This run uses the IHP SG13G2 PDK with a modified .lib file. The gates' delay, capacitance and power values were changed, so the results differ from those of the original IHP SG13G2. The other PDK files (.lef, .gds, wire RC) are unchanged.

File: config.mk
export PLATFORM = ihp-sg13g2
export DESIGN_NAME = irq_fifo_mc
export DESIGN_NICKNAME = d
export VERILOG_FILES = /design/src/rtl/irq_fifo_mc_pkg.sv /design/src/rtl/sdp_ram.sv /design/src/rtl/irq_fifo_mc.sv
export SDC_FILE = /design/constraint.sdc
export NUM_CORES = 1
export LEC_CHECK = 0
export ABC_CLOCK_PERIOD_IN_PS = 2050
export BUFFER_PORTS_ARGS = -buffer_cell sg13g2_buf_2
export CORE_MARGIN = 20
export CORE_UTILIZATION = 50
export DETAILED_ROUTE_END_ITERATION = 8
export GPL_ROUTABILITY_DRIVEN = 0
export GPL_TIMING_DRIVEN = 0
export HOLD_SLACK_MARGIN = 0.15
export LIB_FILES = /design/modified/sg13g2_stdcell_typ_1p20V_25C.lib
export PLACE_DENSITY = 0.72
export SYNTH_ARGS = -nofsm -noshare
export SYNTH_HDL_FRONTEND = slang
export SYNTH_SLANG_ARGS = --single-unit
File: constraint.sdc
create_clock -name clk -period 2.05 [get_ports clk]
set_input_delay 0.41 -clock clk [delete_from_list [all_inputs] [get_ports clk]]
set_output_delay 0.41 -clock clk [all_outputs]
set_load 0.1 [all_outputs]
File: src/rtl/irq_fifo_mc_pkg.sv
// rtl/irq_fifo_mc_pkg.sv - shared constants, response kinds and sizing helper for irq_fifo_mc
package irq_fifo_mc_pkg;

    localparam logic [10:0] STATUS_ADDR     = 11'h7FF;
    localparam int          RDATA_VALID_BIT = 31;
    localparam int          RDATA_OVF_BIT   = 30;

    typedef enum logic [1:0] {
        RESP_NONE,
        RESP_POP,
        RESP_STATUS,
        RESP_ERR
    } resp_kind_t;

    function automatic int clog2(input int n);
        int r;
        r = 0;
        while ((1 << r) < n) r++;
        return r;
    endfunction

endpackage

File: src/rtl/sdp_ram.sv
// rtl/sdp_ram.sv - simple dual-port RAM, one write port and one registered read port
module sdp_ram #(
    parameter int W = 14,
    parameter int A = 5
) (
    input  logic         clk,
    input  logic         we,
    input  logic [A-1:0] waddr,
    input  logic [W-1:0] wdata,
    input  logic         re,
    input  logic [A-1:0] raddr,
    output logic [W-1:0] rdata
);

    logic [W-1:0] mem [2**A];

    always_ff @(posedge clk) begin
        if (we) mem[waddr] <= wdata;
        if (re) rdata <= mem[raddr];
    end

endmodule

File: src/rtl/irq_fifo_mc.sv
// rtl/irq_fifo_mc.sv - multi-channel interrupt FIFO popped over the config bus
// Optional: IRQ_FIFO_MC_DROP_EN (never stall producers; drops set sticky per-queue ovf)
module irq_fifo_mc
    import irq_fifo_mc_pkg::*;
#(
    parameter int NUM_CH = 2,
    parameter int DEPTH  = 16,
    parameter int DATA_W = 14
) (
    input  logic                     clk,
    input  logic                     reset_n,
    input  logic [13:0]              config_addr,
    input  logic                     config_en,
    input  logic                     config_wr,
    input  logic [31:0]              config_wdata,
    input  logic                     sel,
    output logic [31:0]              config_slv_rdata,
    output logic                     config_slv_error,
    input  logic [NUM_CH-1:0]        wr_valid,
    input  logic [NUM_CH*DATA_W-1:0] wr_data,
    output logic [NUM_CH-1:0]        wr_ready,
    output logic [NUM_CH-1:0]        irq_sig
);

    localparam int AW = clog2(DEPTH);
    localparam int PW = AW + 1;
    localparam int CW = (NUM_CH > 1) ? clog2(NUM_CH) : 1;
    localparam int RA = clog2(NUM_CH * DEPTH);

    typedef logic [PW-1:0] ptr_t;

    ptr_t w_ptr   [NUM_CH];
    ptr_t r_ptr   [NUM_CH];
    ptr_t w_ptr_n [NUM_CH];
    ptr_t r_ptr_n [NUM_CH];

    logic [NUM_CH-1:0] empty, full, empty_n, grant, irq_q, ovf, ovf_n;
    logic              ram_we;
    logic [RA-1:0]     ram_waddr, ram_raddr;
    logic [DATA_W-1:0] ram_wdata, ram_q;

    logic              acc, acc_pop, acc_status, pop_hit;
    logic [CW-1:0]     pop_c;
    resp_kind_t        resp_kind;
    logic              resp_ovf;
    logic [NUM_CH-1:0] resp_map;
    logic              unused_bits;

    assign unused_bits = ^{config_wdata, config_addr[13:11]};

    always_comb begin
        for (int c = 0; c < NUM_CH; c++) begin
            empty[c] = (w_ptr[c] == r_ptr[c]);
            full[c]  = (w_ptr[c][AW-1:0] == r_ptr[c][AW-1:0]) && (w_ptr[c][PW-1] != r_ptr[c][PW-1]);
        end
    end

    // Single write port: lowest-index non-full requester wins.
    always_comb begin
        logic found;
        found = 1'b0;
        grant = '0;
        for (int c = 0; c < NUM_CH; c++) begin
            if (!found && wr_valid[c] && !full[c]) begin
                grant[c] = 1'b1;
                found    = 1'b1;
            end
        end
    end

    assign acc        = sel & config_en;
    assign acc_status = acc & !config_wr & (config_addr[10:0] == STATUS_ADDR);
    assign acc_pop    = acc & !config_wr & (config_addr[10:0] < 11'(NUM_CH));
    assign pop_c      = config_addr[CW-1:0];
    assign pop_hit    = acc_pop & !empty[pop_c];

`ifdef IRQ_FIFO_MC_DROP_EN
    assign wr_ready = '1;

    // Clear-on-pop comes first so a drop in the same cycle wins.
    always_comb begin
        ovf_n = ovf;
        for (int c = 0; c < NUM_CH; c++) begin
            if (acc_pop && pop_c == CW'(c)) ovf_n[c] = 1'b0;
            if (wr_valid[c] && !grant[c])   ovf_n[c] = 1'b1;
        end
    end
`else
    assign wr_ready = grant;
    assign ovf_n    = '0;
`endif

    always_comb begin
        for (int c = 0; c < NUM_CH; c++) begin
            w_ptr_n[c] = w_ptr[c] + ptr_t'(grant[c]);
            r_ptr_n[c] = r_ptr[c] + ptr_t'(pop_hit && pop_c == CW'(c));
            empty_n[c] = (w_ptr_n[c] == r_ptr_n[c]);
        end
    end

    always_comb begin
        ram_we    = |grant;
        ram_wdata = '0;
        ram_waddr = '0;
        for (int c = 0; c < NUM_CH; c++) begin
            if (grant[c]) begin
                ram_wdata = wr_data[c*DATA_W +: DATA_W];
                ram_waddr = RA'(c * DEPTH) + RA'(w_ptr[c][AW-1:0]);
            end
        end
    end

    assign ram_raddr = RA'(int'(pop_c) * DEPTH) + RA'(r_ptr[pop_c][AW-1:0]);

    sdp_ram #(
        .W (DATA_W),
        .A (RA)
    ) u_ram (
        .clk   (clk),
        .we    (ram_we),
        .waddr (ram_waddr),
        .wdata (ram_wdata),
        .re    (pop_hit),
        .raddr (ram_raddr),
        .rdata (ram_q)
    );

    always_ff @(posedge clk or negedge reset_n) begin
        if (!reset_n) begin
            for (int c = 0; c < NUM_CH; c++) begin
                w_ptr[c] <= '0;
                r_ptr[c] <= '0;
            end
            irq_q     <= '0;
            ovf       <= '0;
            resp_kind <= RESP_NONE;
            resp_ovf  <= 1'b0;
            resp_map  <= '0;
        end else begin
            for (int c = 0; c < NUM_CH; c++) begin
                w_ptr[c] <= w_ptr_n[c];
                r_ptr[c] <= r_ptr_n[c];
            end
            // Registered from next-state pointers: same timing as !empty, no decode glitches.
            irq_q <= ~empty_n;
            ovf   <= ovf_n;
            if (acc) begin
                resp_ovf <= 1'b0;
                if (acc_pop) begin
                    resp_kind <= pop_hit ? RESP_POP : RESP_NONE;
                    resp_ovf  <= ovf[pop_c];
                end else if (acc_status) begin
                    resp_kind <= RESP_STATUS;
                    resp_map  <= ~empty;
                end else begin
                    resp_kind <= RESP_ERR;
                end
            end
        end
    end

    assign irq_sig = irq_q;

    always_comb begin
        config_slv_rdata = '0;
        case (resp_kind)
            RESP_POP: begin
                config_slv_rdata[DATA_W-1:0]     = ram_q;
                config_slv_rdata[RDATA_VALID_BIT] = 1'b1;
                config_slv_rdata[RDATA_OVF_BIT]   = resp_ovf;
            end
            RESP_NONE:   config_slv_rdata[RDATA_OVF_BIT] = resp_ovf;
            RESP_STATUS: config_slv_rdata[NUM_CH-1:0]    = resp_map;
            default:     config_slv_rdata = '0;
        endcase
    end

    assign config_slv_error = (resp_kind == RESP_ERR);

endmodule

File: ihp-sg13g2_excerpts/config.mk
# From ihp-sg13g2/config.mk (excerpt)
# A value set with ?= is a default, which the design's own settings replace.
export DONT_USE_CELLS += \
sg13g2_lgcp_1 \
sg13g2_sighold \
sg13g2_slgcp_1 \
sg13g2_dfrbp_2
export IO_PLACER_V ?= Metal2
export IO_PLACER_H ?= Metal3
export MIN_ROUTING_LAYER    ?= Metal2
export MAX_ROUTING_LAYER    ?= Metal5
File: ihp-sg13g2_excerpts/tech.lef
# From ihp-sg13g2/lef/sg13g2_tech.lef (excerpt)
LAYER Metal1
  TYPE ROUTING ;
  DIRECTION HORIZONTAL ;
  PITCH 0.42 ;
  WIDTH 0.16 ;
END Metal1
LAYER Metal2
  TYPE ROUTING ;
  DIRECTION VERTICAL ;
  PITCH 0.48 ;
  WIDTH 0.20 ;
END Metal2
LAYER Metal3
  TYPE ROUTING ;
  DIRECTION HORIZONTAL ;
  PITCH 0.42 ;
  WIDTH 0.20 ;
END Metal3
LAYER Metal4
  TYPE ROUTING ;
  DIRECTION VERTICAL ;
  PITCH 0.48 ;
  WIDTH 0.20 ;
END Metal4
LAYER Metal5
  TYPE ROUTING ;
  DIRECTION HORIZONTAL ;
  PITCH 0.42 ;
  WIDTH 0.20 ;
END Metal5
# From ihp-sg13g2/lef/sg13g2_stdcell.lef (excerpt)
SITE CoreSite
  CLASS CORE ;
  SIZE 0.48 BY 3.78 ;
END CoreSite
File: ihp-sg13g2_excerpts/setRC.tcl
# From ihp-sg13g2/setRC.tcl (excerpt)
# Resistance in kohm and capacitance in pF, per um of wire. Final timing uses extracted values instead.
set_layer_rc -layer Metal2 -resistance 2.53519E-03 -capacitance 1.69121E-04
set_layer_rc -layer Metal3 -resistance 1.54329E-03 -capacitance 1.82832E-04
set_layer_rc -layer Metal4 -resistance 6.31424E-04 -capacitance 1.66454E-04
set_layer_rc -layer Metal5 -resistance 6.84051E-04 -capacitance 8.57431E-05
set_wire_rc -signal -resistance 2.07259E-03 -capacitance 1.73072E-04
set_wire_rc -clock -resistance 2.48603E-03 -capacitance 1.44812E-04
File: ihp-sg13g2_excerpts/modified/cells.lib
/* modified .lib (not the original values) */
/* An excerpt, not the whole library; the values are the modified ones that the flow read. Cells:
   for some kinds of gate, the type with the most instances after synthesis of run 1. Some cells of
   the worst setup path after layout of run 1 are included. Delay tables are given for some arcs of
   that path, cut to the rows and columns near its slews and loads. Of an arc's conditions, only
   those that set its delay on the path are kept. Further tables are examples, with their first few
   index points only. Everything else is left out. */
/* /design/modified/sg13g2_stdcell_typ_1p20V_25C.lib (modified) */
library (sg13g2_stdcell_typ_1p20V_25C) {
  delay_model : table_lookup;
  capacitive_load_unit (1,pf);
  leakage_power_unit : "1pW";
  time_unit : "1ns";
  voltage_unit : "1V";
  nom_voltage : 1.2;
  power_lut_template (POWER_7x7ds1) {
    variable_1 : input_transition_time;
    variable_2 : total_output_net_capacitance;
  }
  lu_table_template (TIMING_DELAY_7x7ds1) {
    variable_1 : input_net_transition;
    variable_2 : total_output_net_capacitance;
  }
  power_lut_template (passive_POWER_7x1ds1) {
    variable_1 : input_transition_time;
  }
  cell (sg13g2_a21oi_1) {
    area : 9.072;
    cell_leakage_power : 151.11;
    pin (Y) {
      direction : "output";
      function : "!((A1*A2)+B1)";
      max_capacitance : 0.3;
      timing () {
        related_pin : "A1";
        timing_sense : negative_unate;
        timing_type : combinational;
        cell_rise (TIMING_DELAY_7x7ds1) {
          index_1 ("0.0186, 0.0966, 0.174");
          index_2 ("0.001, 0.0234, 0.039");
          values ( \
            "0.0431574, 0.164407, 0.247237", \
            "0.066836, 0.194269, 0.277489", \
            "0.0797977, 0.219376, 0.303655" \
          );
        }
      }
    }
    pin (A1) {
      direction : "input";
      capacitance : 0.00274267;
      rise_capacitance : 0.00271719;
      fall_capacitance : 0.00276815;
    }
    pin (A2) {
      direction : "input";
      capacitance : 0.00277504;
      rise_capacitance : 0.0028172;
      fall_capacitance : 0.00273288;
    }
    pin (B1) {
      direction : "input";
      capacitance : 0.00261924;
      rise_capacitance : 0.00268341;
      fall_capacitance : 0.00255509;
    }
  }
  cell (sg13g2_and2_1) {
    area : 9.072;
    cell_leakage_power : 299.99;
    pin (X) {
      direction : "output";
      function : "(A*B)";
      max_capacitance : 0.3;
      timing () {
        related_pin : "A";
        timing_sense : positive_unate;
        timing_type : combinational;
        cell_rise (TIMING_DELAY_7x7ds1) {
          index_1 ("0.0186, 0.0966, 0.174");
          index_2 ("0.001, 0.0234");
          values ( \
            "0.0682864, 0.139134", \
            "0.101442, 0.173292", \
            "0.123199, 0.195901" \
          );
        }
      }
    }
    pin (A) {
      direction : "input";
      capacitance : 0.00211032;
      rise_capacitance : 0.00211183;
      fall_capacitance : 0.00210881;
    }
    pin (B) {
      direction : "input";
      capacitance : 0.00210498;
      rise_capacitance : 0.00214928;
      fall_capacitance : 0.00206067;
    }
  }
  cell (sg13g2_buf_2) {
    area : 9.072;
    cell_leakage_power : 295.918;
    pin (X) {
      direction : "output";
      function : "A";
      max_capacitance : 0.6;
    }
    pin (A) {
      direction : "input";
      capacitance : 0.0031693;
      rise_capacitance : 0.00322223;
      fall_capacitance : 0.00311638;
    }
  }
  cell (sg13g2_buf_8) {
    area : 23.5872;
    pin (X) {
      direction : "output";
      function : "A";
      max_capacitance : 2.4;
      timing () {
        related_pin : "A";
        timing_sense : positive_unate;
        timing_type : combinational;
        cell_rise (TIMING_DELAY_7x7ds1) {
          index_1 ("0.0186, 0.0966, 0.174, 0.3294, 0.6408");
          index_2 ("0.001, 0.1872");
          values ( \
            "0.0525182, 0.120988", \
            "0.0880578, 0.157633", \
            "0.111179, 0.182601", \
            "0.144613, 0.22023", \
            "0.190711, 0.27531" \
          );
        }
      }
    }
    pin (A) {
      direction : "input";
      capacitance : 0.0103646;
      rise_capacitance : 0.0105377;
      fall_capacitance : 0.0101915;
    }
  }
  cell (sg13g2_dfrbpq_1) {
    area : 48.9888;
    cell_leakage_power : 643.25;
    pin (Q) {
      direction : "output";
      function : "IQ";
      max_capacitance : 0.3;
    }
    pin (CLK) {
      direction : "input";
      capacitance : 0.00254811;
      rise_capacitance : 0.0027318;
      fall_capacitance : 0.00233379;
      internal_power () {
        rise_power (passive_POWER_7x1ds1) {
          index_1 ("0.0186, 0.0966, 0.174");
          values ( \
            "0.00651761, 0.00628969, 0.00630527" \
          );
        }
      }
    }
    pin (D) {
      direction : "input";
      capacitance : 0.00130605;
      rise_capacitance : 0.00129677;
      fall_capacitance : 0.00131534;
    }
    pin (RESET_B) {
      direction : "input";
      capacitance : 0.00467973;
      rise_capacitance : 0.00468886;
      fall_capacitance : 0.00467211;
    }
    ff (IQ,IQN) {
      clear : "RESET_B'";
      clocked_on : "CLK";
      next_state : "D";
    }
  }
  cell (sg13g2_dfrbpq_2) {
    area : 50.8032;
    pin (Q) {
      direction : "output";
      function : "IQ";
      max_capacitance : 0.6;
      timing () {
        related_pin : "CLK";
        timing_sense : non_unate;
        timing_type : rising_edge;
        cell_fall (TIMING_DELAY_7x7ds1) {
          index_1 ("0.0186, 0.0966");
          index_2 ("0.001, 0.0468, 0.078");
          values ( \
            "0.228511, 0.313962, 0.361992", \
            "0.279991, 0.365343, 0.413426" \
          );
        }
      }
    }
    pin (CLK) {
      direction : "input";
      capacitance : 0.00255674;
      rise_capacitance : 0.00274074;
      fall_capacitance : 0.00234205;
    }
    pin (D) {
      direction : "input";
      capacitance : 0.00130942;
      rise_capacitance : 0.00130026;
      fall_capacitance : 0.00131858;
    }
    pin (RESET_B) {
      direction : "input";
      capacitance : 0.00472026;
      rise_capacitance : 0.00472979;
      fall_capacitance : 0.00471232;
    }
    ff (IQ,IQN) {
      clear : "RESET_B'";
      clocked_on : "CLK";
      next_state : "D";
    }
  }
  cell (sg13g2_inv_1) {
    area : 5.4432;
    cell_leakage_power : 79.384;
    pin (Y) {
      direction : "output";
      function : "!(A)";
      max_capacitance : 0.3;
    }
    pin (A) {
      direction : "input";
      capacitance : 0.00352696;
      rise_capacitance : 0.00359062;
      fall_capacitance : 0.00346332;
    }
  }
  cell (sg13g2_inv_16) {
    area : 34.4736;
    pin (Y) {
      direction : "output";
      function : "!(A)";
      max_capacitance : 4.8;
      timing () {
        related_pin : "A";
        timing_sense : negative_unate;
        timing_type : combinational;
        cell_fall (TIMING_DELAY_7x7ds1) {
          index_1 ("0.0186, 0.0966");
          index_2 ("0.001, 0.3744, 0.624");
          values ( \
            "0.0149409, 0.0599115, 0.0874024", \
            "0.027362, 0.0957259, 0.125722" \
          );
        }
      }
    }
    pin (A) {
      direction : "input";
      capacitance : 0.0535549;
      rise_capacitance : 0.0545068;
      fall_capacitance : 0.0526029;
    }
  }
  cell (sg13g2_mux2_1) {
    area : 18.144;
    cell_leakage_power : 487.751;
    pin (X) {
      direction : "output";
      function : "(!S*A0)+(S*A1)";
      max_capacitance : 0.3;
      timing () {
        related_pin : "S";
        timing_sense : negative_unate;
        timing_type : combinational;
        when : "(A0 * !A1)";
        cell_fall (TIMING_DELAY_7x7ds1) {
          index_1 ("0.0186, 0.0966, 0.174");
          index_2 ("0.001, 0.0234");
          values ( \
            "0.169101, 0.249714", \
            "0.20983, 0.290356", \
            "0.235785, 0.316167" \
          );
        }
      }
      internal_power () {
        related_pin : "S";
        rise_power (POWER_7x7ds1) {
          index_1 ("0.0186, 0.0966");
          index_2 ("0.001, 0.0234, 0.039");
          values ( \
            "0.00599067, 0.00624186, 0.00626001", \
            "0.00593038, 0.00616884, 0.00620739" \
          );
        }
      }
    }
    pin (A0) {
      direction : "input";
      capacitance : 0.00330885;
      rise_capacitance : 0.00335938;
      fall_capacitance : 0.00325832;
    }
    pin (A1) {
      direction : "input";
      capacitance : 0.00343269;
      rise_capacitance : 0.00348301;
      fall_capacitance : 0.00338236;
    }
    pin (S) {
      direction : "input";
      capacitance : 0.00600987;
      rise_capacitance : 0.00606494;
      fall_capacitance : 0.0059548;
    }
  }
  cell (sg13g2_nand2_1) {
    area : 7.2576;
    cell_leakage_power : 159.241;
    pin (Y) {
      direction : "output";
      function : "!(A*B)";
      max_capacitance : 0.3;
      timing () {
        related_pin : "A";
        timing_sense : negative_unate;
        timing_type : combinational;
        cell_rise (TIMING_DELAY_7x7ds1) {
          index_1 ("0.0186, 0.0966");
          index_2 ("0.001, 0.0234");
          values ( \
            "0.0238539, 0.0912033", \
            "0.0458909, 0.135989" \
          );
        }
      }
    }
    pin (A) {
      direction : "input";
      capacitance : 0.00277049;
      rise_capacitance : 0.00281053;
      fall_capacitance : 0.00273045;
    }
    pin (B) {
      direction : "input";
      capacitance : 0.002859;
      rise_capacitance : 0.00297219;
      fall_capacitance : 0.00274579;
    }
  }
  cell (sg13g2_nor2_1) {
    area : 7.2576;
    cell_leakage_power : 87.0697;
    pin (Y) {
      direction : "output";
      function : "!(A+B)";
      max_capacitance : 0.3;
    }
    pin (A) {
      direction : "input";
      capacitance : 0.00361841;
      rise_capacitance : 0.00358449;
      fall_capacitance : 0.00365232;
    }
    pin (B) {
      direction : "input";
      capacitance : 0.00347368;
      rise_capacitance : 0.0035614;
      fall_capacitance : 0.00338595;
    }
  }
  cell (sg13g2_nor3_2) {
    area : 16.3296;
    pin (Y) {
      direction : "output";
      function : "!(A+B+C)";
      max_capacitance : 0.6;
      timing () {
        related_pin : "C";
        timing_sense : negative_unate;
        timing_type : combinational;
        cell_rise (TIMING_DELAY_7x7ds1) {
          index_1 ("0.0186, 0.0966, 0.174");
          index_2 ("0.001, 0.0468");
          values ( \
            "0.0615762, 0.33719", \
            "0.0924714, 0.376176", \
            "0.111442, 0.416886" \
          );
        }
      }
    }
    pin (A) {
      direction : "input";
      capacitance : 0.00685403;
      rise_capacitance : 0.00677575;
      fall_capacitance : 0.00693231;
    }
    pin (B) {
      direction : "input";
      capacitance : 0.00684464;
      rise_capacitance : 0.00684268;
      fall_capacitance : 0.00684659;
    }
    pin (C) {
      direction : "input";
      capacitance : 0.0066305;
      rise_capacitance : 0.00683435;
      fall_capacitance : 0.00642664;
    }
  }
  cell (sg13g2_o21ai_1) {
    area : 9.072;
    cell_leakage_power : 238.083;
    pin (Y) {
      direction : "output";
      function : "!((A1+A2)*B1)";
      max_capacitance : 0.3;
      timing () {
        related_pin : "A2";
        timing_sense : negative_unate;
        timing_type : combinational;
        cell_rise (TIMING_DELAY_7x7ds1) {
          index_1 ("0.0186, 0.0966");
          index_2 ("0.001, 0.0234, 0.039");
          values ( \
            "0.043278, 0.160109, 0.239565", \
            "0.0650441, 0.186474, 0.26619" \
          );
        }
      }
      internal_power () {
        related_pin : "B1";
        rise_power (POWER_7x7ds1) {
          index_1 ("0.0186, 0.0966, 0.174");
          index_2 ("0.001, 0.0234");
          values ( \
            "0.00113925, 0.00148473", \
            "0.00103608, 0.00132595", \
            "0.00113583, 0.00122864" \
          );
        }
      }
    }
    pin (A1) {
      direction : "input";
      capacitance : 0.00360756;
      rise_capacitance : 0.00370667;
      fall_capacitance : 0.00350844;
    }
    pin (A2) {
      direction : "input";
      capacitance : 0.00357444;
      rise_capacitance : 0.00377447;
      fall_capacitance : 0.00337442;
    }
    pin (B1) {
      direction : "input";
      capacitance : 0.0034343;
      rise_capacitance : 0.00353059;
      fall_capacitance : 0.00333801;
    }
  }
  cell (sg13g2_or4_1) {
    area : 14.5152;
    cell_leakage_power : 135.279;
    pin (X) {
      direction : "output";
      function : "(A+B+C+D)";
      max_capacitance : 0.3;
      timing () {
        related_pin : "D";
        timing_sense : positive_unate;
        timing_type : combinational;
        cell_fall (TIMING_DELAY_7x7ds1) {
          index_1 ("0.0186, 0.0966");
          index_2 ("0.001, 0.0234, 0.039");
          values ( \
            "0.128052, 0.206969, 0.245095", \
            "0.151584, 0.230823, 0.268603" \
          );
        }
      }
    }
    pin (A) {
      direction : "input";
      capacitance : 0.00305366;
      rise_capacitance : 0.0030692;
      fall_capacitance : 0.00303812;
    }
    pin (B) {
      direction : "input";
      capacitance : 0.00294664;
      rise_capacitance : 0.00298805;
      fall_capacitance : 0.00290523;
    }
    pin (C) {
      direction : "input";
      capacitance : 0.00290798;
      rise_capacitance : 0.00296814;
      fall_capacitance : 0.00284784;
    }
    pin (D) {
      direction : "input";
      capacitance : 0.0028111;
      rise_capacitance : 0.00293415;
      fall_capacitance : 0.00268805;
    }
  }
  cell (sg13g2_tiehi) {
    area : 7.2576;
    cell_leakage_power : 67.9373;
    pin (L_HI) {
      direction : "output";
      function : "1";
    }
  }
  cell (sg13g2_xnor2_1) {
    area : 14.5152;
    cell_leakage_power : 270.726;
    pin (Y) {
      direction : "output";
      function : "!(A^B)";
      max_capacitance : 0.3;
    }
    pin (A) {
      direction : "input";
      capacitance : 0.00466609;
      rise_capacitance : 0.00469363;
      fall_capacitance : 0.00463854;
    }
    pin (B) {
      direction : "input";
      capacitance : 0.0042233;
      rise_capacitance : 0.00424098;
      fall_capacitance : 0.00420562;
    }
  }
  cell (sg13g2_xor2_1) {
    area : 14.5152;
    pin (X) {
      direction : "output";
      function : "(A^B)";
      max_capacitance : 0.3;
      timing () {
        related_pin : "B";
        timing_sense : positive_unate;
        timing_type : combinational;
        when : "!A";
        cell_fall (TIMING_DELAY_7x7ds1) {
          index_1 ("0.0186, 0.0966");
          index_2 ("0.001, 0.0234");
          values ( \
            "0.0591041, 0.103569", \
            "0.0818899, 0.12741" \
          );
        }
      }
    }
    pin (A) {
      direction : "input";
      capacitance : 0.00476857;
      rise_capacitance : 0.00482533;
      fall_capacitance : 0.00471181;
    }
    pin (B) {
      direction : "input";
      capacitance : 0.00426256;
      rise_capacitance : 0.00432992;
      fall_capacitance : 0.00419519;
    }
  }
}
The following results are with the modified .lib, not the original.
======== Use of the excerpt's cells after synthesis of run 1 ========
cells by type
  cell type                      number  area (um^2)
  dfrbpq_1                       488     23906.5
  mux2_1                         268     4862.6
  nand2_1                        238     1727.3
  o21ai_1                        217     1968.6
  buf_2                          116     1052.4
  a21oi_1                        94      852.8
  nor2_1                         62      450.0
  and2_1                         33      299.4
  xnor2_1                        22      319.3
  xor2_1                         14      203.2
  buf_8                          11      259.5
  inv_1                          11      59.9
  or4_1                          8       116.1
  inv_16                         1       34.5
  nor3_2                         1       16.3
  tiehi                          1       7.3
  types not in the excerpt (22)  359     7023.4
  all cells                      1944    43158.9

======== Slew, load and delay along the final worst setup path of run 1 ========
With extracted wires. A load is pins plus wire; the timer also models wire resistance, so a delay can differ from the table's value at that load.
start of the path
  path kind ............................... register to register
  launch clock arrival .................... 0.3121 ns
arcs
  cell type  timing arc  edge in and out  input wire delay (ns)  input slew (ns)  load capacitance (pF)  cell delay (ns)  output arrival (ns)
  dfrbpq_2   CLK -> Q    rise -> fall     0.0000                 0.0262           0.0186                 0.2662           0.5782
  buf_8      A -> X      fall -> fall     0.0004                 0.0566           0.0146                 0.0808           0.6594
  xor2_1     B -> X      fall -> fall     0.0002                 0.0209           0.0133                 0.0841           0.7438
  or4_1      D -> X      fall -> fall     0.0001                 0.0690           0.0109                 0.1781           0.9220
  o21ai_1    A2 -> Y     fall -> rise     0.0001                 0.0599           0.0120                 0.1134           1.0356
  buf_8      A -> X      rise -> rise     0.0001                 0.1118           0.0626                 0.1152           1.1509
  inv_16     A -> Y      rise -> fall     0.0012                 0.0432           0.0264                 0.0224           1.1744
  buf_16     A -> X      fall -> fall     0.0003                 0.0132           0.0351                 0.0625           1.2372
  buf_2      A -> X      fall -> fall     0.0002                 0.0208           0.0104                 0.0701           1.3076
  nor4_2     D -> Y      fall -> rise     0.0002                 0.0267           0.0113                 0.1692           1.4770
  buf_2      A -> X      rise -> rise     0.0001                 0.2019           0.0120                 0.1331           1.6102
  nor2_2     B -> Y      rise -> fall     0.0002                 0.0397           0.0127                 0.0563           1.6666
  nor3_2     C -> Y      fall -> rise     0.0002                 0.0784           0.0202                 0.2032           1.8700
  buf_8      A -> X      rise -> rise     0.0005                 0.2212           0.0557                 0.1421           2.0125
  buf_16     A -> X      rise -> rise     0.0019                 0.0446           0.0452                 0.0725           2.0869
  buf_16     A -> X      rise -> rise     0.0005                 0.0242           0.0774                 0.0683           2.1556
  mux2_1     S -> X      rise -> fall     0.0006                 0.0300           0.0064                 0.1946           2.3508
at the end point
  data arrival time ....................... 2.3508 ns
  data required time ...................... 2.1881 ns
  setup slack ............................. -0.1627 ns

The following results are with the modified .lib, not the original.
==> qor.csv, run 1 <==
metric;value;unit
ys_types;38;
clkLatencyLatePin;0.32;ns
fill_cells;3392;
fp.dieW;333.8;um
crit_path_end_kind;register;
ys_seq_elements;488;
crit_buf_inv;9;
seq_area;23920;um^2
crit_path_max_fanout;8;
fin_util;69.35;%
finalCriticalPeriod;2.213;ns
synthCells;1944;
synth_area;43160;um^2
clock_path_buffers;3;
synth_area_leaders;dfrbpq_1 55%, mux2_1 11%, mux4_1 11%;
status;finished, violations left;
maxCapViolCount;0;
r2r-start;r_ptr[5]$_DFF_PN0_;
multi_input_comb_area;17140;um^2
avgSynthCellArea;22.20;um^2
grt_max_degree;17;
n_antenna_cell;0;
fin_crit_sh;107.9;%
yosys.area.top_type_share;55.39;%
worstSetupPathType;register to register;
yosys_most_used_dff;dfrbpq_1;
r2r_setup_slack;-0.16;ns
max_stage_delay;0.27;ns
gr-total-overflow;0;
detail_route.vias_per_cell;6.549;
hold_viol_final;0;
slew_viol_final;0;
path_cells;buf_8 > xor2_1 > or4_1 > o21ai_1 > buf_8 > inv_16 > buf_16 > buf_2 > nor4_2 > buf_2 > nor2_2 > nor3_2 > buf_8 > buf_16 > buf_16 > mux2_1;
rsz0062_at_grt;yes;
h-tree-depth;4;
syn2layout_area_growth;37.17;%
synthMuxAreaShare;21.86;%
grt_util_all_layers;12.73;%
core_area;85360;um^2
crit_family;buffers and inverters;
die_area;111400;um^2
synth-simple-area-share;8.429;%
ir_drop;10490;uV
portBuffers;63;
antenna_found_initial;0;
worstMarginPinSlew;0.6111;ns
max_freq;451.9;MHz
instances_no_fill;2930;
hold_class;primary input to register;
finalClockSkew;0.009566;ns
synth_common_cells;488 x dfrbpq_1, 268 x mux2_1, 238 x nand2_1;
dr.pass1.iters;5;
drc_errors;0;
initial_core_util;50.56;%
synth-xor-area-share;1.211;%
start_kind;register;
postRouteAntennaNets;0;
synth_comb_area_leader;multiplexers;
crit_start;r_ptr[5]$_DFF_PN0_;
synth_compound_area_share;7.365;%
routed_wl;116400;um
dpl.cell_count;2640;
fin_nets;3010;
finalPower;0.02611;W
maxSlewHeadroom;75.63;%
yosysSeqAreaShare;55.39;%
crit_arrival;2.35;ns
cts.hold.buffers_added;0;
violations;fanout limit, setup timing;
drv_fanout;1;
setup_viol;261;
io_pins;118;
ys_warn_count;1;
power_density;441.0;nW/um^2
routedWlPerCell;39.73;um
yosysMostFrequentCell;dfrbpq_1;
grt_pass1_wl;157000;um
grt_pass1_vias;18188;
tapCellCount;0;
cpMaxStageDelayCell;dfrbpq_2;
required;2.19;ns
min_from;sel;
yosysTopAreaCell;dfrbpq_1;
cts_sinks;488;
chipHeight;333.8;um
path_clk_slew;0.03;ns
drt_first_iter_violations;1455;
rows;77;
drive_gt1_share;21.50;%
tns;-11.81;ns
cts_tree;built;
leakage;2968;nW
post-dp-hpwl;83960;um
root_buffer;buf_16;
numCtsBuffers;78;
via_count;19189;
fin_ws;-0.1627;ns
==> kinds of logic (layout without fill, tap and decap cells) <==
| logic type | Yosys count | in the layout |
|---|---|---|
| buffers and inverters | 254 | 763 |
| xor gates and xnor gates | 36 | 36 |
| AOI/OAI and AO/OA | 339 | 339 |
| other | 2 | 479 |
| and+or+nand+nor | 437 | 437 |
| DFF | 488 | 488 |
| muxes | 388 | 388 |
==> area by class of cell <==
class                   instances  area share, %
flip-flops and latches        488          40.41
tie cells                     479          5.872
inverters                      12         0.1594
clock buffers                  81          6.206
repair buffers                464          12.20
multi-input cells            1200          28.95
plain buffers                 206          6.200
==> through the flow <==
step | hold slack [ns] | instance area [um^2] | setup slack, ns
2_1_floorplan | 0.3313 | 46660 | 0.001548
3_3_place_gp | 0.3410 | 47230 | -0.6515
3_5_place_dp | 0.3457 | 48360 | -1.942
4_1_cts | 0.2400 | 55620 | -0.1645
5_1_grt | 0.2797 | 59200 | -0.2515
6_report | 0.3199 | 59200 | -0.1627
==> state kept, by name, indices dropped and copies added, names as in the netlist <==
| name | cells |
|---|---|
| resp_map | 2 |
| irq_sig | 2 |
| u_ram.mem | 448 |
| resp_kind | 2 |
| u_ram.rdata | 14 |
| r_ptr | 10 |
| w_ptr | 10 |
==> worst paths after layout <==
check                      cells after the start                          to
max in group asynchronous                      4          r_ptr[2]$_DFF_PN0_
hold reg to reg                                2  u_ram.mem[23][9]$_DFFE_PP_
setup reg to reg                              16  u_ram.mem[13][5]$_DFFE_PP_
min in group asynchronous                      2          r_ptr[5]$_DFF_PN0_
hold / removal                                 3    resp_kind[1]$_DFFE_PN0P_
setup / recovery                              16  u_ram.mem[13][5]$_DFFE_PP_
==> tightest hold or removal path, delay by kind of cell <==
| family | cells | cell delay (ns) |
|---|---|---|
| AO/OA/AOI/OAI | 1 | 0.07 |
| buffers and inverters | 1 | 0.06 |
| AND/OR/NAND/NOR | 1 | 0.05 |
==> cells in the final DEF (no fill, tap or decap), types with 6 or more instances in the layout <==
| cell | n |
|---|---|
| buf_8 | 159 |
| mux2_1 | 265 |
| and2_1 | 30 |
| tielo | 17 |
| nand2_1 | 219 |
| nand2_2 | 20 |
| a221oi_1 | 6 |
| xnor2_1 | 22 |
| buf_4 | 76 |
| dfrbpq_2 | 9 |
| a21oi_1 | 64 |
| nand3_1 | 9 |
| xor2_1 | 14 |
| buf_16 | 150 |
| or4_1 | 8 |
| nand4_1 | 16 |
| nor2b_1 | 13 |
| a21oi_2 | 30 |
| nor3_1 | 7 |
| dfrbpq_1 | 479 |
| nor2_2 | 7 |
| buf_1 | 227 |
| a21o_2 | 13 |
| nor2b_2 | 7 |
| tiehi | 462 |
| o21ai_1 | 217 |
| buf_2 | 139 |
| nor2_1 | 59 |
| nand2b_1 | 8 |
| mux4_1 | 120 |
| nor4_2 | 10 |
| inv_1 | 11 |
==> metal layers <==
metal	GRT usage (%)	wire, um	vias up
Metal3	19.43	48350	972
Metal4	1.163	9785	6
Metal2	31.71	58220	9297
Metal5	0	61	-
Metal1	-	-	8914
==> timing repair <==
| action | CTS | global route |
|---|---|---|
| pin swaps | 30 | 70 |
| gates resized for setup | 543 | 280 |
| endpoints found under the hold margin | 0 | 0 |
| endpoints found under the setup margin | 483 | 452 |
| setup buffers | 95 | 151 |
==> where the power goes <==
group          total [W]  internal [W]  switching, W
Clock            0.00755       0.00448       0.00308
Sequential        0.0122        0.0107       0.00149
Combinational    0.00634       0.00281       0.00354
Total             0.0261        0.0180       0.00810
No activity file was read; power rests on OpenSTA's default activity.
==> run 2, diff against run 1 <==
--- a/config.mk
+++ b/config.mk
@@ -5,16 +5,18 @@
 export SDC_FILE = /design/constraint.sdc
 export NUM_CORES = 1
 export LEC_CHECK = 0
-export ABC_CLOCK_PERIOD_IN_PS = 2050
+export ABC_CLOCK_PERIOD_IN_PS = 2150
 export BUFFER_PORTS_ARGS = -buffer_cell sg13g2_buf_2
 export CORE_MARGIN = 20
 export CORE_UTILIZATION = 50
+export CTS_BUF_LIST = sg13g2_buf_8
 export DETAILED_ROUTE_END_ITERATION = 8
 export GPL_ROUTABILITY_DRIVEN = 0
 export GPL_TIMING_DRIVEN = 0
 export HOLD_SLACK_MARGIN = 0.15
 export LIB_FILES = /design/modified/sg13g2_stdcell_typ_1p20V_25C.lib
-export PLACE_DENSITY = 0.72
+export PLACE_DENSITY = 0.7
+export REMOVE_ABC_BUFFERS = 1
 export SYNTH_ARGS = -nofsm -noshare
 export SYNTH_HDL_FRONTEND = slang
 export SYNTH_SLANG_ARGS = --single-unit
==> constraint.sdc (replaced) <==
create_clock -name clk -period 2.15 [get_ports clk]
set_input_delay 0.43 -clock clk [delete_from_list [all_inputs] [get_ports clk]]
set_output_delay 0.43 -clock clk [all_outputs]
set_load 0.1 [all_outputs]
The following results are with the modified .lib, not the original.
==> run 2 against run 1 <==
Net effect:
- the flow still finishes with violations (fanout limit, setup timing)
- maximum frequency is 13% lower
- sequential cell count stayed put
- wire length is 1.2% higher
- combinational power is 4.6% lower
- cell area is 3.0% lower
- worst setup slack worse by 0.22 ns
- global-route usage is 0.17 points lower
- non-clock buffer count is 90 lower
- critical path type unchanged
- total power is 14% lower
==> qor.csv, run 2 (synthesized netlist as in run 1, its figures left out) <==
metric;value;unit;change
whs_path_depth;3;;unchanged
r2r-start;w_ptr[7]$_DFF_PN0_;;was r_ptr[5]$_DFF_PN0_
r2r_end;u_ram.mem[2][8]$_DFFE_PP_;;was u_ram.mem[13][5]$_DFFE_PP_
routed_wl;117800;um;was 116400 um
grt_max_degree;17;;unchanged
grt_util_all_layers;12.57;%;was 12.73%
dpl.cell_count;2507;;was 2640
grt_pass1_vias;18190;;was 18188
postRouteAntennaNets;0;;unchanged
drt_first_iter_violations;1591;;was 1455
required;2.33;ns;was 2.19 ns
violations;fanout limit, setup timing;;unchanged
start_kind;register;;unchanged
drc_errors;0;;unchanged
root_buffer;buf_8;;was buf_16
instances_no_fill;2840;;was 2930
fin_nets;2920;;was 3010
dr.pass1.iters;5;;unchanged
tapCellCount;0;;unchanged
routedWlPerCell;41.48;um;was 39.73 um
r2r_setup_slack;-0.38;ns;was -0.16 ns
r2r_cells;23;;was 16
top_regs;u_ram.mem: 448 flops, u_ram.rdata: 14 flops;;unchanged
maxSlewHeadroom;74.50;%;was 75.63%
placed_cell_area;46750;um^2;was 48360 um^2
min_from;sel;;unchanged
drv_fanout;1;;unchanged
clock_path_buffers;3;;unchanged
worstSetupPathType;register to register;;unchanged
hold_class;primary input to register;;unchanged
fin_ws;-0.3812;ns;was -0.1627 ns
portBuffers;65;;was 63
hold_viol_final;0;;unchanged
crit_path_end_kind;register;;unchanged
cts.hold.buffers_added;0;;unchanged
post-dp-hpwl;76840;um;was 83960 um
fin_crit_sh;117.7;%;was 107.9%
slew_viol_final;0;;unchanged
final_cell_mix;478 x dfrbpq_1, 462 x tiehi, 262 x mux2_1, 232 x buf_8, 217 x o21ai_1;;was 479 x dfrbpq_1, 462 x tiehi, 265 x mux2_1, 227 x buf_1, 219 x nand2_1
drive_gt1_share;23.45;%;was 21.50%
io_pins;118;;unchanged
tns;-97.85;ns;was -11.81 ns
power_density;389.8;nW/um^2;was 441.0 nW/um^2
n_antenna_cell;0;;unchanged
worstMarginPinSlew;0.6393;ns;was 0.6111 ns
chipHeight;333.8;um;unchanged
fp.dieW;333.8;um;unchanged
maxCapViolCount;0;;unchanged
path_clk_slew;0.04;ns;was 0.03 ns
ir_drop;10400;uV;was 10490 uV
hold_path_end;resp_kind[1]$_DFFE_PN0P_;;unchanged
numCtsBuffers;78;;unchanged
largest_reg_flops;448;;unchanged
clkLatencyLatePin;0.35;ns;was 0.32 ns
finalPower;0.02238;W;was 0.02611 W
final_cell_area;57410;um^2;was 59200 um^2
initial_core_util;50.56;%;unchanged
h-tree-depth;4;;unchanged
detail_route.vias_per_cell;6.605;;was 6.549
rsz0062_at_grt;yes;;unchanged
core_area;85360;um^2;unchanged
cts_tree;built;;unchanged
max_freq;395.1;MHz;was 451.9 MHz
setup_viol;449;;was 261
finalCriticalPeriod;2.531;ns;was 2.213 ns
fin_util;67.26;%;was 69.35%
crit_arrival;2.71;ns;was 2.35 ns
finalClockSkew;0.01360;ns;was 0.009566 ns
grt_pass1_wl;155000;um;was 157000 um
rows;77;;unchanged
die_area;111400;um^2;unchanged
gr-total-overflow;0;;unchanged
cts_sinks;488;;unchanged
syn2layout_area_growth;33.03;%;was 37.17%
status;finished, violations left;;unchanged
via_count;18757;;was 19189
antenna_found_initial;0;;unchanged
crit_path_max_fanout;8;;unchanged
top_register;u_ram.mem;;unchanged
final_common_cell;dfrbpq_1;;unchanged
leakage;3022;nW;was 2968 nW
run 2: cell type report:
class	instances	area [um^2]
fillers	3504	27950
flip-flops and latches	488	23920
clock buffers	81	1911
tie cells	479	3476
repair buffers	580	10600
multi-input cells	1200	17410
inverters	12	94.35
run 2: power breakdown:
| part | total (W) | internal, W | switching [W] |
|---|---|---|---|
| logic | 0.00605 | 0.00267 | 0.00339 |
| registers | 0.0118 | 0.0102 | 0.00155 |
| clock network | 0.00457 | 0.00216 | 0.00240 |
| total | 0.0224 | 0.0150 | 0.00734 |
run 2: through the flow:
| step | worst slack (ns) | hold slack, ns |
|---|---|---|
| 6_report | -0.3812 | 0.3115 |
| 5_1_grt | -0.4344 | 0.2578 |
| 4_1_cts | -0.2955 | 0.2815 |
| 3_5_place_dp | -2.290 | 0.3352 |
| 3_3_place_gp | -5.637 | 0.3411 |
| 2_1_floorplan | -3.039 | 0.3313 |
run 2: what timing repair did:
action | CTS | global route
pin swaps | 59 | 88
setup endpoints to repair | 487 | 470
setup buffers | 170 | 133
gates resized for setup | 726 | 268
run 2: worst max-delay path by stage:
stage / slack [ns] / end / cells past startpoint / startpoint
final: -0.38 / u_ram.mem[2][8]$_DFFE_PP_ / 23 / w_ptr[7]$_DFF_PN0_
after global routing: -0.43 / u_ram.mem[21][9]$_DFFE_PP_ / 20 / w_ptr[5]$_DFF_PN0_
after CTS: -0.30 / u_ram.mem[5][9]$_DFFE_PP_ / 19 / r_ptr[8]$_DFF_PN0_
after detailed placement: -2.29 / u_ram.mem[13][2]$_DFFE_PP_ / 17 / r_ptr[8]$_DFF_PN0_
after global placement: -5.64 / u_ram.rdata[1]$_DFFE_PP_ / 8 / config_addr[0]
after floorplan: -3.04 / u_ram.rdata[13]$_DFFE_PP_ / 7 / config_addr[0]
run 2: critical path, stage by stage (launching register included):
cell and delay [ns]:
dfrbpq_2 0.27, buf_8 0.08, xor2_1 0.09, or4_1 0.22, o21ai_1 0.16, buf_8 0.14
inv_16 0.03, buf_16 0.06, buf_16 0.07, buf_16 0.07, nor2_2 0.15, buf_2 0.13
buf_8 0.08, buf_8 0.07, buf_8 0.06, buf_8 0.06, buf_16 0.06, or4_1 0.11
buf_2 0.11, buf_8 0.09, buf_16 0.08, buf_16 0.07, nand2_2 0.05, o21ai_1 0.03
run 2: per-layer routing:
layer / wire, um / GRT usage, % / part of all wire [%] / vias to the layer above
Metal5: 385 / 0.03359 / 0.33 / -
Metal4: 11520 / 1.999 / 9.8 / 39
Metal3: 49590 / 20.19 / 42 / 1092
Metal2: 56320 / 29.13 / 48 / 8925
Metal1: - / - / - / 8701
==> run 3, diff against run 2 <==
--- a/config.mk
+++ b/config.mk
@@ -5,17 +5,18 @@
 export SDC_FILE = /design/constraint.sdc
 export NUM_CORES = 1
 export LEC_CHECK = 0
-export ABC_CLOCK_PERIOD_IN_PS = 2150
+export ABC_CLOCK_PERIOD_IN_PS = 2200
 export BUFFER_PORTS_ARGS = -buffer_cell sg13g2_buf_2
-export CORE_MARGIN = 20
+export CORE_MARGIN = 22
 export CORE_UTILIZATION = 50
 export CTS_BUF_LIST = sg13g2_buf_8
+export CTS_CLUSTER_SIZE = 7
 export DETAILED_ROUTE_END_ITERATION = 8
 export GPL_ROUTABILITY_DRIVEN = 0
 export GPL_TIMING_DRIVEN = 0
 export HOLD_SLACK_MARGIN = 0.15
 export LIB_FILES = /design/modified/sg13g2_stdcell_typ_1p20V_25C.lib
-export PLACE_DENSITY = 0.7
+export PLACE_DENSITY = 0.72
 export REMOVE_ABC_BUFFERS = 1
 export SYNTH_ARGS = -nofsm -noshare
 export SYNTH_HDL_FRONTEND = slang
==> constraint.sdc (replaced) <==
create_clock -name clk -period 2.2 [get_ports clk]
set_input_delay 0.44 -clock clk [delete_from_list [all_inputs] [get_ports clk]]
set_output_delay 0.44 -clock clk [all_outputs]
set_load 0.1 [all_outputs]
The following results are with the modified .lib, not the original.
==> run 3 against run 2 <==
Net effect:
- highest routed layer unchanged
- largest cell class unchanged
- non-clock buffer count shrank 99
- the run still ends with fanout limit, setup timing unresolved
- hold slack gained 0.0071 ns
- critical path depth decreased by 8
- sequential power decreased by 3%
- combinational power fell by 14%
- die area up 2.4%
- largest power group unchanged
==> qor.csv, run 3 (synthesized netlist as in run 1, its figures left out) <==
metric;value;unit;change
status;finished, violations left;;unchanged
violations;fanout limit, setup timing;;unchanged
hold_viol_final;0;;unchanged
start_kind;register;;unchanged
final_cell_area;53990;um^2;was 57410 um^2
cts.hold.buffers_added;0;;unchanged
crit_path_end_kind;register;;unchanged
routedWlPerCell;38.06;um;was 41.48 um
worstSetupPathType;register to register;;unchanged
grt_util_all_layers;11.18;%;was 12.57%
n_antenna_cell;0;;unchanged
fin_util;63.25;%;was 67.26%
metal2_length;51830;um;was 56320 um
clock_path_buffers;3;;unchanged
cts_tree;built;;unchanged
numCtsBuffers;87;;was 78
drive_gt1_share;19.54;%;was 23.45%
placed_cell_area;46830;um^2;was 46750 um^2
drc_errors;0;;unchanged
post-dp-hpwl;73540;um;was 76840 um
tapCellCount;0;;unchanged
tns;-30.57;ns;was -97.85 ns
final_cell_mix;476 x dfrbpq_1, 462 x tiehi, 263 x mux2_1, 217 x o21ai_1, 206 x nand2_1;;was 478 x dfrbpq_1, 462 x tiehi, 262 x mux2_1, 232 x buf_8, 217 x o21ai_1
largest_reg_flops;448;;unchanged
finalPower;0.02153;W;was 0.02238 W
clkLatencyLatePin;0.35;ns;about the same
grt_max_degree;17;;unchanged
leakage;3113;nW;was 3022 nW
portBuffers;65;;unchanged
root_buffer;buf_8;;unchanged
rsz0062_at_grt;yes;;unchanged
drv_fanout;1;;unchanged
syn2layout_area_growth;25.09;%;was 33.03%
power_density;398.8;nW/um^2;was 389.8 nW/um^2
via_count;17772;;was 18757
h-tree-depth;4;;unchanged
crit_arrival;2.62;ns;was 2.71 ns
fp.dieW;337.8;um;was 333.8 um
antenna_found_initial;0;;unchanged
postRouteAntennaNets;0;;unchanged
maxSlewHeadroom;73.46;%;was 74.50%
seq_area;23930;um^2;was 23920 um^2
top_register;u_ram.mem;;unchanged
fill_cells;3787;;was 3504
worstMarginPinSlew;0.6654;ns;was 0.6393 ns
use_metal3;18.39;%;was 20.19%
dr.pass1.iters;5;;unchanged
multi_input_comb_area;17080;um^2;was 17410 um^2
die_area;114100;um^2;was 111400 um^2
setup_viol;294;;was 449
initial_core_util;50.56;%;unchanged
whs;0.3187;ns;was 0.3115 ns
top_regs;u_ram.mem: 448 flops, u_ram.rdata: 14 flops;;unchanged
grt_pass1_wl;142200;um;was 155000 um
maxCapViolCount;0;;unchanged
grt.metal2_usage;26.10;%;was 29.13%
io_pins;118;;unchanged
grt_pass1_vias;17365;;was 18190
max_freq;407.4;MHz;was 395.1 MHz
metal4_usage;1.098;%;was 1.999%
routed_wl;105000;um;was 117800 um
drt_first_iter_violations;1391;;was 1591
finalCriticalPeriod;2.454;ns;was 2.531 ns
fin_crit_sh;111.6;%;was 117.7%
busiest_layer;Metal2;;unchanged
fin_nets;2830;;was 2920
detail_route.vias_per_cell;6.444;;was 6.605
slew_viol_final;0;;unchanged
path_clk_slew;0.03;ns;was 0.04 ns
crit_path_max_fanout;8;;unchanged
core_area;85360;um^2;unchanged
final_common_cell;dfrbpq_1;;unchanged
rows;77;;unchanged
ir_drop;5963;uV;was 10400 uV
finalClockSkew;0.01169;ns;was 0.01360 ns
gr-total-overflow;0;;unchanged
chipHeight;337.8;um;was 333.8 um
dr_wl_metal3;45940;um;was 49590 um
cts_sinks;488;;unchanged
fin_ws;-0.2544;ns;was -0.3812 ns
hold_class;primary input to register;;unchanged
wl_metal4;7050;um;was 11520 um
required;2.37;ns;was 2.33 ns
## run 3: final timing paths
kind / end / cells after the start / slack (ns) / from
setup reg to reg: u_ram.mem[6][12]$_DFFE_PP_ / 15 / -0.25 / r_ptr[7]$_DFF_PN0_
min in group asynchronous: r_ptr[3]$_DFF_PN0_ / 3 / 0.66 / reset_n
max in group asynchronous: r_ptr[8]$_DFF_PN0_ / 3 / 1.39 / reset_n
setup / recovery: u_ram.mem[6][12]$_DFFE_PP_ / 15 / -0.25 / r_ptr[7]$_DFF_PN0_
hold / removal: resp_kind[1]$_DFFE_PN0P_ / 3 / 0.32 / sel
hold reg to reg: u_ram.mem[12][8]$_DFFE_PP_ / 2 / 0.36 / u_ram.mem[12][8]$_DFFE_PP_
## run 3: layout make-up
| class | instances | share of cell area (%) |
|---|---|---|
| clock inverters | 1 | 0.01344 |
| repair buffers | 481 | 13.18 |
| multi-input cells | 1200 | 31.64 |
| clock buffers | 97 | 4.238 |
| flip-flops and latches | 488 | 44.32 |
| inverters | 12 | 0.1748 |
| tie cells | 479 | 6.439 |
## run 3: timing repair
action,4_1_cts,5_1_grt
endpoints found under the setup margin,481,465
pin swaps,23,43
cloned,0,0
resized for setup,415,249
hold endpoints to repair,0,0
setup buffers,88,110
## run 3: critical path, cell delays in order, from the launching register on
cell and delay (ns):
dfrbpq_2 0.28, buf_8 0.10, xor2_1 0.09, or4_1 0.22, o21ai_1 0.17, buf_8 0.14, buf_8 0.07, buf_8 0.06
buf_16 0.06, nand4_1 0.21, a21oi_2 0.17, buf_1 0.10, nand4_1 0.17, buf_4 0.16, buf_16 0.09, mux2_1 0.18
## run 3: routing by layer
metal,share of wire [%],vias up
Metal5,0.15,-
Metal4,6.7,21
Metal3,44,746
Metal2,49,8487
Metal1,-,8518
## run 3: power by group
part / switching [W] / total (W) / internal [W]
sequential: 0.00139 / 0.0114 / 0.00998
clock: 0.00246 / 0.00498 / 0.00252
combinational: 0.00298 / 0.00518 / 0.00219
total: 0.00683 / 0.0215 / 0.0147
## run 3: per-stage QoR
stage	setup WS (ns)	std cells
after global routing	-0.3019	2758
after CTS	-0.2328	2667
after floorplan	-2.999	2179
final	-0.2544	2758
after detailed placement	-2.140	2518
after global placement	-5.521	2244
